==> config.mk <==
export PLATFORM = asap7
export DESIGN_NAME = sprite_line_engine_flat
export DESIGN_NICKNAME = d
export VERILOG_FILES = /design/src/rtl/sprite_line_engine_if.sv /design/src/rtl/sprite_line_engine.sv /design/src/flat_wrapper.sv
export SDC_FILE = /design/constraint.sdc
export NUM_CORES = 1
export LEC_CHECK = 0
export ABC_AREA = 1
export BUFFER_PORTS_ARGS = -buffer_cell BUFx2_ASAP7_75t_R
export CORE_ASPECT_RATIO = 0.7
export CORE_UTILIZATION = 55
export CORNER = TC
export CTS_CLUSTER_DIAMETER = 5
export DETAILED_ROUTE_END_ITERATION = 8
export PLACE_DENSITY = 0.74
export SLEW_MARGIN = 15
export SYNTH_ARGS = -nofsm -noshare
export SYNTH_HDL_FRONTEND = slang
export SYNTH_SLANG_ARGS = --single-unit
==> constraint.sdc <==
# times in ps, capacitances in fF
create_clock -name clk -period 1600 [get_ports clk]
set_input_delay 320 -clock clk [delete_from_list [all_inputs] [get_ports clk]]
set_output_delay 320 -clock clk [all_outputs]
set_load 5 [all_outputs]
==> src/rtl/sprite_line_engine_if.sv <==
// Register bus carrying sprite programming writes from the CPU side into the engine.
// Latency: pure wiring, no storage.
// Backpressure: none; every strobe is accepted in the cycle it is presented.
interface sprite_line_engine_if;
  logic        register_write_i;
  logic [11:0] register_index_i;
  logic [15:0] register_write_value_i;

  modport master (
    output register_write_i,
    output register_index_i,
    output register_write_value_i
  );

  modport slave (
    input register_write_i,
    input register_index_i,
    input register_write_value_i
  );
endinterface

==> src/rtl/sprite_line_engine.sv <==
// Per-scanline sprite detector: scans all sprites into a slot list, matches raster_x against it.
// Latency: display outputs one cycle after raster_x; scan takes NUM_SPRITES cycles after line_start.
// Backpressure: none; register writes and raster inputs are consumed every cycle.
module sprite_line_engine #(
  parameter  int NUM_SPRITES = 8,
  parameter  int SLOTS       = 4,
  parameter  int SIZE_LOG2   = 4,
  parameter  int SHAPE_BITS  = 4,
  parameter  int BASE_INDEX  = 0,
  localparam int IDXW        = (NUM_SPRITES > 1) ? $clog2(NUM_SPRITES) : 1,
  localparam int AW          = SHAPE_BITS + 2 * SIZE_LOG2
) (
  input  logic                  clk,
  input  logic                  reset_n,
  input  logic [9:0]            raster_x,
  input  logic [9:0]            raster_y,
  input  logic                  line_start,
  sprite_line_engine_if.slave   bus,
  output logic                  sprite_active,
  output logic [AW-1:0]         sprite_address,
  output logic [IDXW-1:0]       sprite_index,
  output logic                  line_overflow
);

  localparam int         CW   = $clog2(SLOTS + 1);
  localparam logic [9:0] EDGE = 10'(1 << SIZE_LOG2);

  typedef enum logic {IDLE, SCAN} state_t;
  state_t state_q, state_d;

  // Sprite register file
  logic [9:0]            spr_x_q     [NUM_SPRITES];
  logic [9:0]            spr_y_q     [NUM_SPRITES];
  logic [SHAPE_BITS-1:0] spr_shape_q [NUM_SPRITES];
  logic                  spr_hflip_q [NUM_SPRITES];
  logic                  spr_vflip_q [NUM_SPRITES];
  logic                  spr_en_q    [NUM_SPRITES];

  // Active (displayed line) and pending (next line) slot lists
  logic                  act_vld_q   [SLOTS];
  logic [IDXW-1:0]       act_idx_q   [SLOTS];
  logic [9:0]            act_x_q     [SLOTS];
  logic [SHAPE_BITS-1:0] act_shape_q [SLOTS];
  logic                  act_hflip_q [SLOTS];
  logic [SIZE_LOG2-1:0]  act_yoff_q  [SLOTS];
  logic                  pend_vld_q   [SLOTS];
  logic [IDXW-1:0]       pend_idx_q   [SLOTS];
  logic [9:0]            pend_x_q     [SLOTS];
  logic [SHAPE_BITS-1:0] pend_shape_q [SLOTS];
  logic                  pend_hflip_q [SLOTS];
  logic [SIZE_LOG2-1:0]  pend_yoff_q  [SLOTS];
  logic [CW-1:0]         pend_cnt_q;
  logic                  pend_ovf_q;
  logic                  ovf_q;
  logic [9:0]            tgt_q;
  logic [IDXW-1:0]       cnt_q;

  logic                  active_q;
  logic [AW-1:0]         addr_q;
  logic [IDXW-1:0]       index_q;

  // Register bus decode; a negative relative index sets bit 12 and is rejected
  logic [12:0]     rel;
  logic            wr_hit;
  logic [IDXW-1:0] wr_n;
  logic [1:0]      wr_k;
  assign rel    = {1'b0, bus.register_index_i} - 13'(BASE_INDEX);
  assign wr_hit = bus.register_write_i && !rel[12] && (rel < 13'(4 * NUM_SPRITES));
  assign wr_n   = rel[IDXW+1:2];
  assign wr_k   = rel[1:0];

  // Scan evaluation of the sprite addressed by the counter
  logic [9:0]           scan_dy;
  logic                 scan_hit;
  logic                 scan_last;
  logic [SIZE_LOG2-1:0] scan_yoff;
  assign scan_dy   = tgt_q - spr_y_q[cnt_q];
  assign scan_hit  = (state_q == SCAN) && spr_en_q[cnt_q] && (scan_dy < EDGE);
  assign scan_last = (cnt_q == IDXW'(NUM_SPRITES - 1));
  assign scan_yoff = spr_vflip_q[cnt_q] ? ~scan_dy[SIZE_LOG2-1:0] : scan_dy[SIZE_LOG2-1:0];

  // FSM state register
  always_ff @(posedge clk or negedge reset_n) begin
    if (!reset_n) state_q <= IDLE;
    else          state_q <= state_d;
  end

  // FSM next state: line_start always (re)starts a scan
  always_comb begin
    state_d = state_q;
    if (line_start)                          state_d = SCAN;
    else if (state_q == SCAN && scan_last)   state_d = IDLE;
  end

  // Sprite register writes
  always_ff @(posedge clk or negedge reset_n) begin
    if (!reset_n) begin
      for (int n = 0; n < NUM_SPRITES; n++) begin
        spr_x_q[n]     <= '0;
        spr_y_q[n]     <= '0;
        spr_shape_q[n] <= '0;
        spr_hflip_q[n] <= 1'b0;
        spr_vflip_q[n] <= 1'b0;
        spr_en_q[n]    <= 1'b0;
      end
    end else if (wr_hit) begin
      case (wr_k)
        2'd0: spr_x_q[wr_n] <= bus.register_write_value_i[9:0];
        2'd1: spr_y_q[wr_n] <= bus.register_write_value_i[9:0];
        2'd2: begin
          spr_shape_q[wr_n] <= bus.register_write_value_i[SHAPE_BITS-1:0];
          spr_hflip_q[wr_n] <= bus.register_write_value_i[8];
          spr_vflip_q[wr_n] <= bus.register_write_value_i[9];
        end
        default: spr_en_q[wr_n] <= (bus.register_write_value_i != 16'd0);
      endcase
    end
  end

  // Slot lists: swap on line_start, fill pending list one sprite per scan cycle
  always_ff @(posedge clk or negedge reset_n) begin
    if (!reset_n) begin
      for (int s = 0; s < SLOTS; s++) begin
        act_vld_q[s]    <= 1'b0;
        act_idx_q[s]    <= '0;
        act_x_q[s]      <= '0;
        act_shape_q[s]  <= '0;
        act_hflip_q[s]  <= 1'b0;
        act_yoff_q[s]   <= '0;
        pend_vld_q[s]   <= 1'b0;
        pend_idx_q[s]   <= '0;
        pend_x_q[s]     <= '0;
        pend_shape_q[s] <= '0;
        pend_hflip_q[s] <= 1'b0;
        pend_yoff_q[s]  <= '0;
      end
      pend_cnt_q <= '0;
      pend_ovf_q <= 1'b0;
      ovf_q      <= 1'b0;
      tgt_q      <= '0;
      cnt_q      <= '0;
    end else if (line_start) begin
      for (int s = 0; s < SLOTS; s++) begin
        act_vld_q[s]   <= pend_vld_q[s];
        act_idx_q[s]   <= pend_idx_q[s];
        act_x_q[s]     <= pend_x_q[s];
        act_shape_q[s] <= pend_shape_q[s];
        act_hflip_q[s] <= pend_hflip_q[s];
        act_yoff_q[s]  <= pend_yoff_q[s];
        pend_vld_q[s]  <= 1'b0;
      end
      ovf_q      <= pend_ovf_q;
      pend_ovf_q <= 1'b0;
      pend_cnt_q <= '0;
      tgt_q      <= raster_y + 10'd1;
      cnt_q      <= '0;
    end else if (state_q == SCAN) begin
      cnt_q <= cnt_q + 1'b1;
      if (scan_hit) begin
        if (pend_cnt_q < CW'(SLOTS)) begin
          for (int s = 0; s < SLOTS; s++) begin
            if (CW'(s) == pend_cnt_q) begin
              pend_vld_q[s]   <= 1'b1;
              pend_idx_q[s]   <= cnt_q;
              pend_x_q[s]     <= spr_x_q[cnt_q];
              pend_shape_q[s] <= spr_shape_q[cnt_q];
              pend_hflip_q[s] <= spr_hflip_q[cnt_q];
              pend_yoff_q[s]  <= scan_yoff;
            end
          end
          pend_cnt_q <= pend_cnt_q + 1'b1;
        end else begin
          pend_ovf_q <= 1'b1;
        end
      end
    end
  end

  // Display match: walk slots high to low so the lowest matching slot wins
  logic                  hit_any;
  logic [AW-1:0]         hit_addr;
  logic [IDXW-1:0]       hit_idx;
  always_comb begin : display_match
    logic [9:0]           dx;
    logic [SIZE_LOG2-1:0] xoff;
    hit_any  = 1'b0;
    hit_addr = '0;
    hit_idx  = '0;
    dx       = '0;
    xoff     = '0;
    for (int s = SLOTS - 1; s >= 0; s--) begin
      dx   = raster_x - act_x_q[s];
      xoff = act_hflip_q[s] ? ~dx[SIZE_LOG2-1:0] : dx[SIZE_LOG2-1:0];
      if (act_vld_q[s] && (dx < EDGE)) begin
        hit_any  = 1'b1;
        hit_addr = {act_shape_q[s], act_yoff_q[s], xoff};
        hit_idx  = act_idx_q[s];
      end
    end
  end

  // Registered pixel outputs
  always_ff @(posedge clk or negedge reset_n) begin
    if (!reset_n) begin
      active_q <= 1'b0;
      addr_q   <= '0;
      index_q  <= '0;
    end else begin
      active_q <= hit_any;
      addr_q   <= hit_addr;
      index_q  <= hit_idx;
    end
  end

  assign sprite_active  = active_q;
  assign sprite_address = addr_q;
  assign sprite_index   = index_q;
  assign line_overflow  = ovf_q;

endmodule

==> src/flat_wrapper.sv <==
// flat-port wrapper written by rule: the top's interface ports become plain ports
module sprite_line_engine_flat 
#(
  parameter  int NUM_SPRITES = 8,
  parameter  int SLOTS       = 4,
  parameter  int SIZE_LOG2   = 4,
  parameter  int SHAPE_BITS  = 4,
  parameter  int BASE_INDEX  = 0,
  localparam int IDXW        = (NUM_SPRITES > 1) ? $clog2(NUM_SPRITES) : 1,
  localparam int AW          = SHAPE_BITS + 2 * SIZE_LOG2
)
  (clk, reset_n, raster_x, raster_y, line_start, sprite_active, sprite_address, sprite_index, line_overflow, bus_register_write_i, bus_register_index_i, bus_register_write_value_i);
  sprite_line_engine_if bus_i ();
  input  logic clk;
  input  logic reset_n;
  input  logic [9:0] raster_x;
  input  logic [9:0] raster_y;
  input  logic line_start;
  output logic sprite_active;
  output logic [AW-1:0] sprite_address;
  output logic [IDXW-1:0] sprite_index;
  output logic line_overflow;
  input wire logic [$bits(bus_i.register_write_i)-1:0] bus_register_write_i;
  input wire logic [$bits(bus_i.register_index_i)-1:0] bus_register_index_i;
  input wire logic [$bits(bus_i.register_write_value_i)-1:0] bus_register_write_value_i;
  assign bus_i.register_write_i = bus_register_write_i;
  assign bus_i.register_index_i = bus_register_index_i;
  assign bus_i.register_write_value_i = bus_register_write_value_i;
  sprite_line_engine #(.NUM_SPRITES(NUM_SPRITES), .SLOTS(SLOTS), .SIZE_LOG2(SIZE_LOG2), .SHAPE_BITS(SHAPE_BITS), .BASE_INDEX(BASE_INDEX)) u_core (.clk(clk), .reset_n(reset_n), .raster_x(raster_x), .raster_y(raster_y), .line_start(line_start), .bus(bus_i), .sprite_active(sprite_active), .sprite_address(sprite_address), .sprite_index(sprite_index), .line_overflow(line_overflow));
endmodule
==> results.sh, run 1 <==
export IMPL_holdPathStages=1
export IMPL_dpl_hpwl_um=5240
export IMPL_viasPerCell=7.69
export IMPL_clockRootBuffer="BUFx8"
export IMPL_postCtsSetupRepairBufs=0
export IMPL_cts_resized_gates=0
export IMPL_reg2reg_slack_ps=704
export IMPL_crit_path_end_kind="flop"
export IMPL_min_from="u_core.pend_idx_q[11]"
export IMPL_skew_ps=13.2
export IMPL_htreeDepth=2
export IMPL_numCtsBuffers=49
export IMPL_hold_viol=0
export IMPL_tns_ps=0
export IMPL_synthTopCellsByArea="DFFASRHQNx1 44%, NAND2x1 6.6%, NOR2x1 6.1%"
export IMPL_seq_area_frac_synth=0.445
export IMPL_setup_viol=0
export IMPL_critPathKind="reg -> reg"
export IMPL_synth_top_cell_area_share=0.445
export IMPL_grt_max_degree=127
export IMPL_totalPowerFinal_uw=867
export IMPL_cap_viol_max_count=0
export IMPL_cp_required_ps=1678
export IMPL_drc=0
export IMPL_portBuffers=68
export IMPL_synth_most_common_cell="DFFASRHQNx1"
export IMPL_ys_seq_elements=435
export IMPL_routedWlPerCell_um=2.49
export IMPL_placed_cells=3090
export IMPL_nFillCells=3320
export IMPL_dieArea_um2=783
export IMPL_min_period_over_period=0.560
export IMPL_synth_cell_types=45
export IMPL_max_freq_mhz=1120
export IMPL_start_util=0.554
export IMPL_syn_avg_cell_area_um2=0.146
export IMPL_final_cells=3181
export IMPL_power_leakage_uw=0.307
export IMPL_ios=69
export IMPL_drt_initial_drc_count=578
export IMPL_yosysTopAreaCell="DFFASRHQNx1"
export IMPL_cp_start_kind="flop"
export IMPL_arrival_ps=974
export IMPL_final_min_clock_period_ps=896
export IMPL_outcome="finished, final reports clean"
export IMPL_grt_overflow=0
export IMPL_reg2reg_to="u_core.pend_yoff_q[8]"
export IMPL_drtPass1Iterations=6
export IMPL_grt_pass1_wl_um=12300
export IMPL_holdPathEnd="u_core.pend_idx_q[11]"
export IMPL_r2r_start="u_core.cnt_q[0]"
export IMPL_die_y_um=23.7
export IMPL_clockBufferDepth=3
export IMPL_syn_inst=2546
export IMPL_peakVddDrop_v=0.00109
export IMPL_maxSlewHeadroom=0.104
export IMPL_worstSkewPairLatency_ps=106
export IMPL_worst_pin_slew_ps=287
export IMPL_placed_area_um2=387
export IMPL_postCtsHoldBufs=0
export IMPL_path_clk_slew_ps=13
export IMPL_postRouteAntennaNets=0
export IMPL_clock_sinks=435
export IMPL_design_area_um2=409
export IMPL_yosys_most_used_dff="DFFASRHQNx1"
export IMPL_coreArea_um2=670
export IMPL_cts_tree="done"
export IMPL_slew_violations=0
export IMPL_yosys_top_cells_count="435 x DFFASRHQNx1, 278 x NAND2x1, 260 x NOR2x1"
export IMPL_synthToLayoutAreaGrowth_pct=10.4
export IMPL_fp_row_count=80
export IMPL_antenna_cells=0
export IMPL_fin_nets=3004
export IMPL_place_gp_congestion=0.586
export IMPL_r2r_cells=20
export IMPL_async_reset_ff_frac=1.00
export IMPL_hp_class="reg -> reg"
export IMPL_wl_um=7930
export IMPL_power_density_nw_per_um2=2120
export IMPL_rsz0062_at_grt="false"
export IMPL_syn_cell_area_um2=371
export IMPL_die_w_um=33.0
export IMPL_drive_gt1_frac=0.197
export IMPL_num_vias=24452
export IMPL_grt_usage=0.122
export IMPL_grt_pass1_vias=22384
export IMPL_ys_warn_count=1
export IMPL_crit_path_max_fanout=79
## through the flow
step | hold WS (ps) | setup WS (ps) | util
after floorplan | 53.5 | 781 | -
after global placement | 55.6 | 710 | 0.577
after detailed placement | 56.5 | 700 | 0.577
after CTS | 56.1 | 727 | 0.611
after global routing | 56.9 | 673 | 0.611
final | 55.7 | 704 | 0.611
## power by group
part	switching (uW)	total (uW)	internal, uW
clock network	162	393	231
registers	22.4	290	268
logic	111	183	72.3
## routing by layer
| layer | global-route usage | wire length, um | vias to the layer above |
|---|---|---|---|
| M1 | - | - | 8602 |
| M2 | 0.314 | 2930 | 13994 |
| M7 | 0 | 0 | - |
| M3 | 0.244 | 3860 | 1712 |
| M4 | 0.0231 | 971 | 144 |
| M6 | 0 | 0 | 0 |
| M5 | 0.0202 | 165 | 0 |
## layout make-up
type                       count  area (um2)  share of cell area
multi-input combinational   1671         178               0.435
sequential                   435         165               0.403
tie                          435        19.0              0.0465
clock buffer                  58        16.5              0.0404
inverter                     256        11.3              0.0277
timing repair buffer          93        7.87              0.0192
tap                          201        5.86              0.0143
clock inverter                32        5.69              0.0139
## critical path, cell delays in order, from the launching register on
cell	delay (ps)
DFFASRHQNx1	59
BUFx6f	53
INVx5	68
BUFx3	91
NOR2x1	30
OAI21x1	25
AOI21x1	22
NOR2x1	23
FAx1	27
INVx1	21
OAI21x1	19
OAI21x1	29
AOI21x1	16
XOR2x2	37
INVx1	10
NAND2x1	18
NOR2x2	20
NAND3x2	75
BUFx3	98
OAI21x1	33
NAND2x2	20
## cells by family after synthesis
group / share of synthesized area
and+or+nand+nor: 0.219
AOI/OAI and AO/OA: 0.227
buffers and inverters: 0.0746
DFF: 0.445
xor gates and xnor gates: 0.0273
adders and majority gates: 0.00712
other: 0.000118
## layout by cell type, fill, tap and decap left out, types with 5 or more instances in the layout
master,count
AO221x1,14
INVx1,251
TIEHIx1,435
NAND2x1,278
BUFx16f,44
OAI22x1,17
NAND2x2,44
NAND3x1,80
OAI21x1,174
OR3x1,15
NOR2x1,260
AOI21x1,101
BUFx3,20
OR2x2,19
AND3x1,29
NAND3x2,7
AOI221x1,6
INVx3,6
XOR2x2,47
FAx1,11
OA21x2,188
INVx4,7
OA211x2,9
DFFASRHQNx1,435
AO21x1,258
BUFx8,11
XNOR2x2,16
BUFx2,67
NOR2x2,7
AOI22x1,7
AOI211x1,6
OA22x2,7
AND2x2,50
AND4x1,5
## state kept, by name (all words and copies together), names as in the netlist, 8 cells and up
signal                 count
u_core.tgt_q              10
u_core.sprite_address     12
u_core.act_shape_q        16
u_core.pend_shape_q       16
u_core.spr_hflip_q         8
u_core.spr_en_q            8
u_core.spr_shape_q        32
u_core.act_x_q            40
u_core.pend_yoff_q        16
u_core.act_yoff_q         16
u_core.act_idx_q          12
u_core.spr_y_q            80
u_core.pend_x_q           40
u_core.pend_idx_q         12
u_core.spr_x_q            80
u_core.spr_vflip_q         8
## how the worst max path moves through the flow
stage | startpoint | to | cells after the start
after floorplan | raster_x[0] | u_core.sprite_address[10] | 21
after global placement | raster_x[0] | u_core.sprite_address[1] | 22
after detailed placement | raster_x[0] | u_core.sprite_address[1] | 22
after CTS | u_core.cnt_q[0] | u_core.pend_yoff_q[8] | 20
after global routing | u_core.cnt_q[0] | u_core.pend_yoff_q[8] | 20
final | u_core.cnt_q[0] | u_core.pend_yoff_q[8] | 20
(Power assumes the default switching activity.)
==> run 2: changes to the inputs <==
==> constraint.sdc (replaced) <==
# times in ps, capacitances in fF
create_clock -name clk -period 840 [get_ports clk]
set_input_delay 168 -clock clk [delete_from_list [all_inputs] [get_ports clk]]
set_output_delay 168 -clock clk [all_outputs]
set_load 5 [all_outputs]
==> run 2 against run 1 <==
Critical endpoint is now u_core.pend_yoff_q[0]; sequential power rose by 90%; non-clock buffer count up 6; sequential cell count unchanged; largest cell class unchanged; via count barely moved.
==> results.sh, run 2 (synthesis results as in run 1) <==
export IMPL_min_period_over_period=0.837
export IMPL_cp_required_ps=915
export IMPL_portBuffers=68
export IMPL_clockBufferDepth=3
export IMPL_routedWlPerCell_um=2.43
export IMPL_max_freq_mhz=1420
export IMPL_setup_viol=0
export IMPL_skew_ps=12.1
export IMPL_hold_slack_ps=55.6
export IMPL_outcome="finished, final reports clean"
export IMPL_slew_violations=0
export IMPL_path_clk_slew_ps=14
export IMPL_start_util=0.554
export IMPL_postCtsSetupRepairBufs=0
export IMPL_worstSkewPairLatency_ps=102
export IMPL_grt_pass1_wl_um=12000
export IMPL_fin_nets=3009
export IMPL_peakVddDrop_v=0.00226
export IMPL_cpPeakStageDelay_ps=88
export IMPL_grt_overflow=0
export IMPL_viasPerCell=7.68
export IMPL_maxSlewHeadroom=0.171
export IMPL_drive_gt1_frac=0.198
export IMPL_drt_initial_drc_count=711
export IMPL_power_leakage_uw=0.310
export IMPL_coreArea_um2=670
export IMPL_place_gp_congestion=0.585
export IMPL_hp_class="reg -> reg"
export IMPL_worst_path_most_repeated_cell="NOR2x1"
export IMPL_clock_sinks=435
export IMPL_grt_max_degree=127
export IMPL_ios=69
export IMPL_crit_path_end_kind="flop"
export IMPL_path_cells="INVx5 > NOR2x2 > NAND2x1 > NAND3x1 > NAND3x1 > NAND2x2 > OAI21x1 > NAND2x1 > AOI21x1 > NOR2x1 > NOR2x1 > NOR2x1 > NAND3x2 > BUFx6f > OAI21x1 > NAND2x2"
export IMPL_dieArea_um2=783
export IMPL_cts_tree="done"
export IMPL_clockRootBuffer="BUFx8"
export IMPL_postCtsHoldBufs=0
export IMPL_rsz0062_at_grt="false"
export IMPL_reg_top3="u_core.spr_x_q: 80 flops, u_core.spr_y_q: 80 flops"
export IMPL_cts_resized_gates=0
export IMPL_drc=0
export IMPL_worst_pin_slew_ps=265
export IMPL_synthToLayoutAreaGrowth_pct=11.0
export IMPL_final_cell_mix="435 x DFFASRHQNx1, 435 x TIEHIx1, 278 x NAND2x1"
export IMPL_wl_um=7730
export IMPL_tns_ps=0
export IMPL_crit_family="simple AND/OR/NAND/NOR gates"
export IMPL_numCtsBuffers=48
export IMPL_grt_usage=0.120
export IMPL_nFillCells=3379
export IMPL_cpMaxStageDelayCell="DFFASRHQNx1"
export IMPL_die_w_um=33.0
export IMPL_num_vias=24453
export IMPL_cp_buffers_inverters=2
export IMPL_fp_row_count=80
export IMPL_power_density_nw_per_um2=4060
export IMPL_postRouteAntennaNets=0
export IMPL_cp_start_kind="flop"
export IMPL_hold_viol=0
export IMPL_cap_viol_max_count=0
export IMPL_die_y_um=23.7
export IMPL_grt_pass1_vias=21978
export IMPL_drtPass1Iterations=6
export IMPL_final_min_clock_period_ps=703
export IMPL_arrival_ps=779
export IMPL_crit_path_max_fanout=66
export IMPL_critPathKind="reg -> reg"
export IMPL_antenna_cells=0
export IMPL_reg2reg_slack_ps=137
export IMPL_htreeDepth=2
export IMPL_dpl_hpwl_um=5180
==> run 2: changes by cell type in the layout (fill, tap and decap cells not counted), sizes merged <==
cell	delta
BUF	+7
INV	-6
CKINVDC	+4
==> run 2: through the flow <==
step	instance area [um2]	setup WS (ps)	total power, uW	utilization	instances
floorplan	390	173	856	-	2980
global placement	387	130	903	0.579	3096
detailed placement	387	134	908	0.579	3096
CTS	411	160	1670	0.614	3185
global route	411	112	1720	0.614	3186
finish	411	137	1670	0.614	3186
==> run 2: final timing paths <==
check                                             start                      end  cells past startpoint
worst max-delay path                    u_core.cnt_q[0]    u_core.pend_yoff_q[0]                     16
worst min-delay path            u_core.pend_shape_q[13]  u_core.pend_shape_q[13]                      1
worst max register to register          u_core.cnt_q[0]    u_core.pend_yoff_q[0]                     16
worst min register to register  u_core.pend_shape_q[13]  u_core.pend_shape_q[13]                      1
max in group asynchronous                       reset_n       u_core.spr_y_q[43]                      3
min in group asynchronous                       reset_n        u_core.act_x_q[7]                      1
==> run 2: layout make-up <==
cell class | instances | area (um2) | area share
clock inverters | 30 | 6.53 | 0.0159
multi-input cells | 1671 | 178 | 0.433
tie cells | 435 | 19.0 | 0.0463
inverters | 256 | 11.3 | 0.0275
well taps | 201 | 5.86 | 0.0142
flip-flops and latches | 435 | 165 | 0.401
repair buffers | 99 | 8.63 | 0.0210
clock buffers | 59 | 17.0 | 0.0414
==> run 2: layer usage <==
metal / part of all wire / GRT usage / routed length [um] / vias to the layer above
M7: 0 / 0 / 0 / -
M5: 0.018 / 0.0170 / 142 / 0
M6: 0 / 0 / 0 / 0
M4: 0.12 / 0.0214 / 959 / 153
M2: 0.38 / 0.321 / 2940 / 14027
M3: 0.48 / 0.232 / 3690 / 1661
M1: - / - / - / 8612
==> run 2: power by group <==
| group | total [uW] | internal [uW] | switching (uW) |
|---|---|---|---|
| Clock | 768 | 454 | 314 |
| Sequential | 551 | 510 | 41.2 |
| Combinational | 349 | 138 | 210 |
| Total | 1670 | 1100 | 565 |
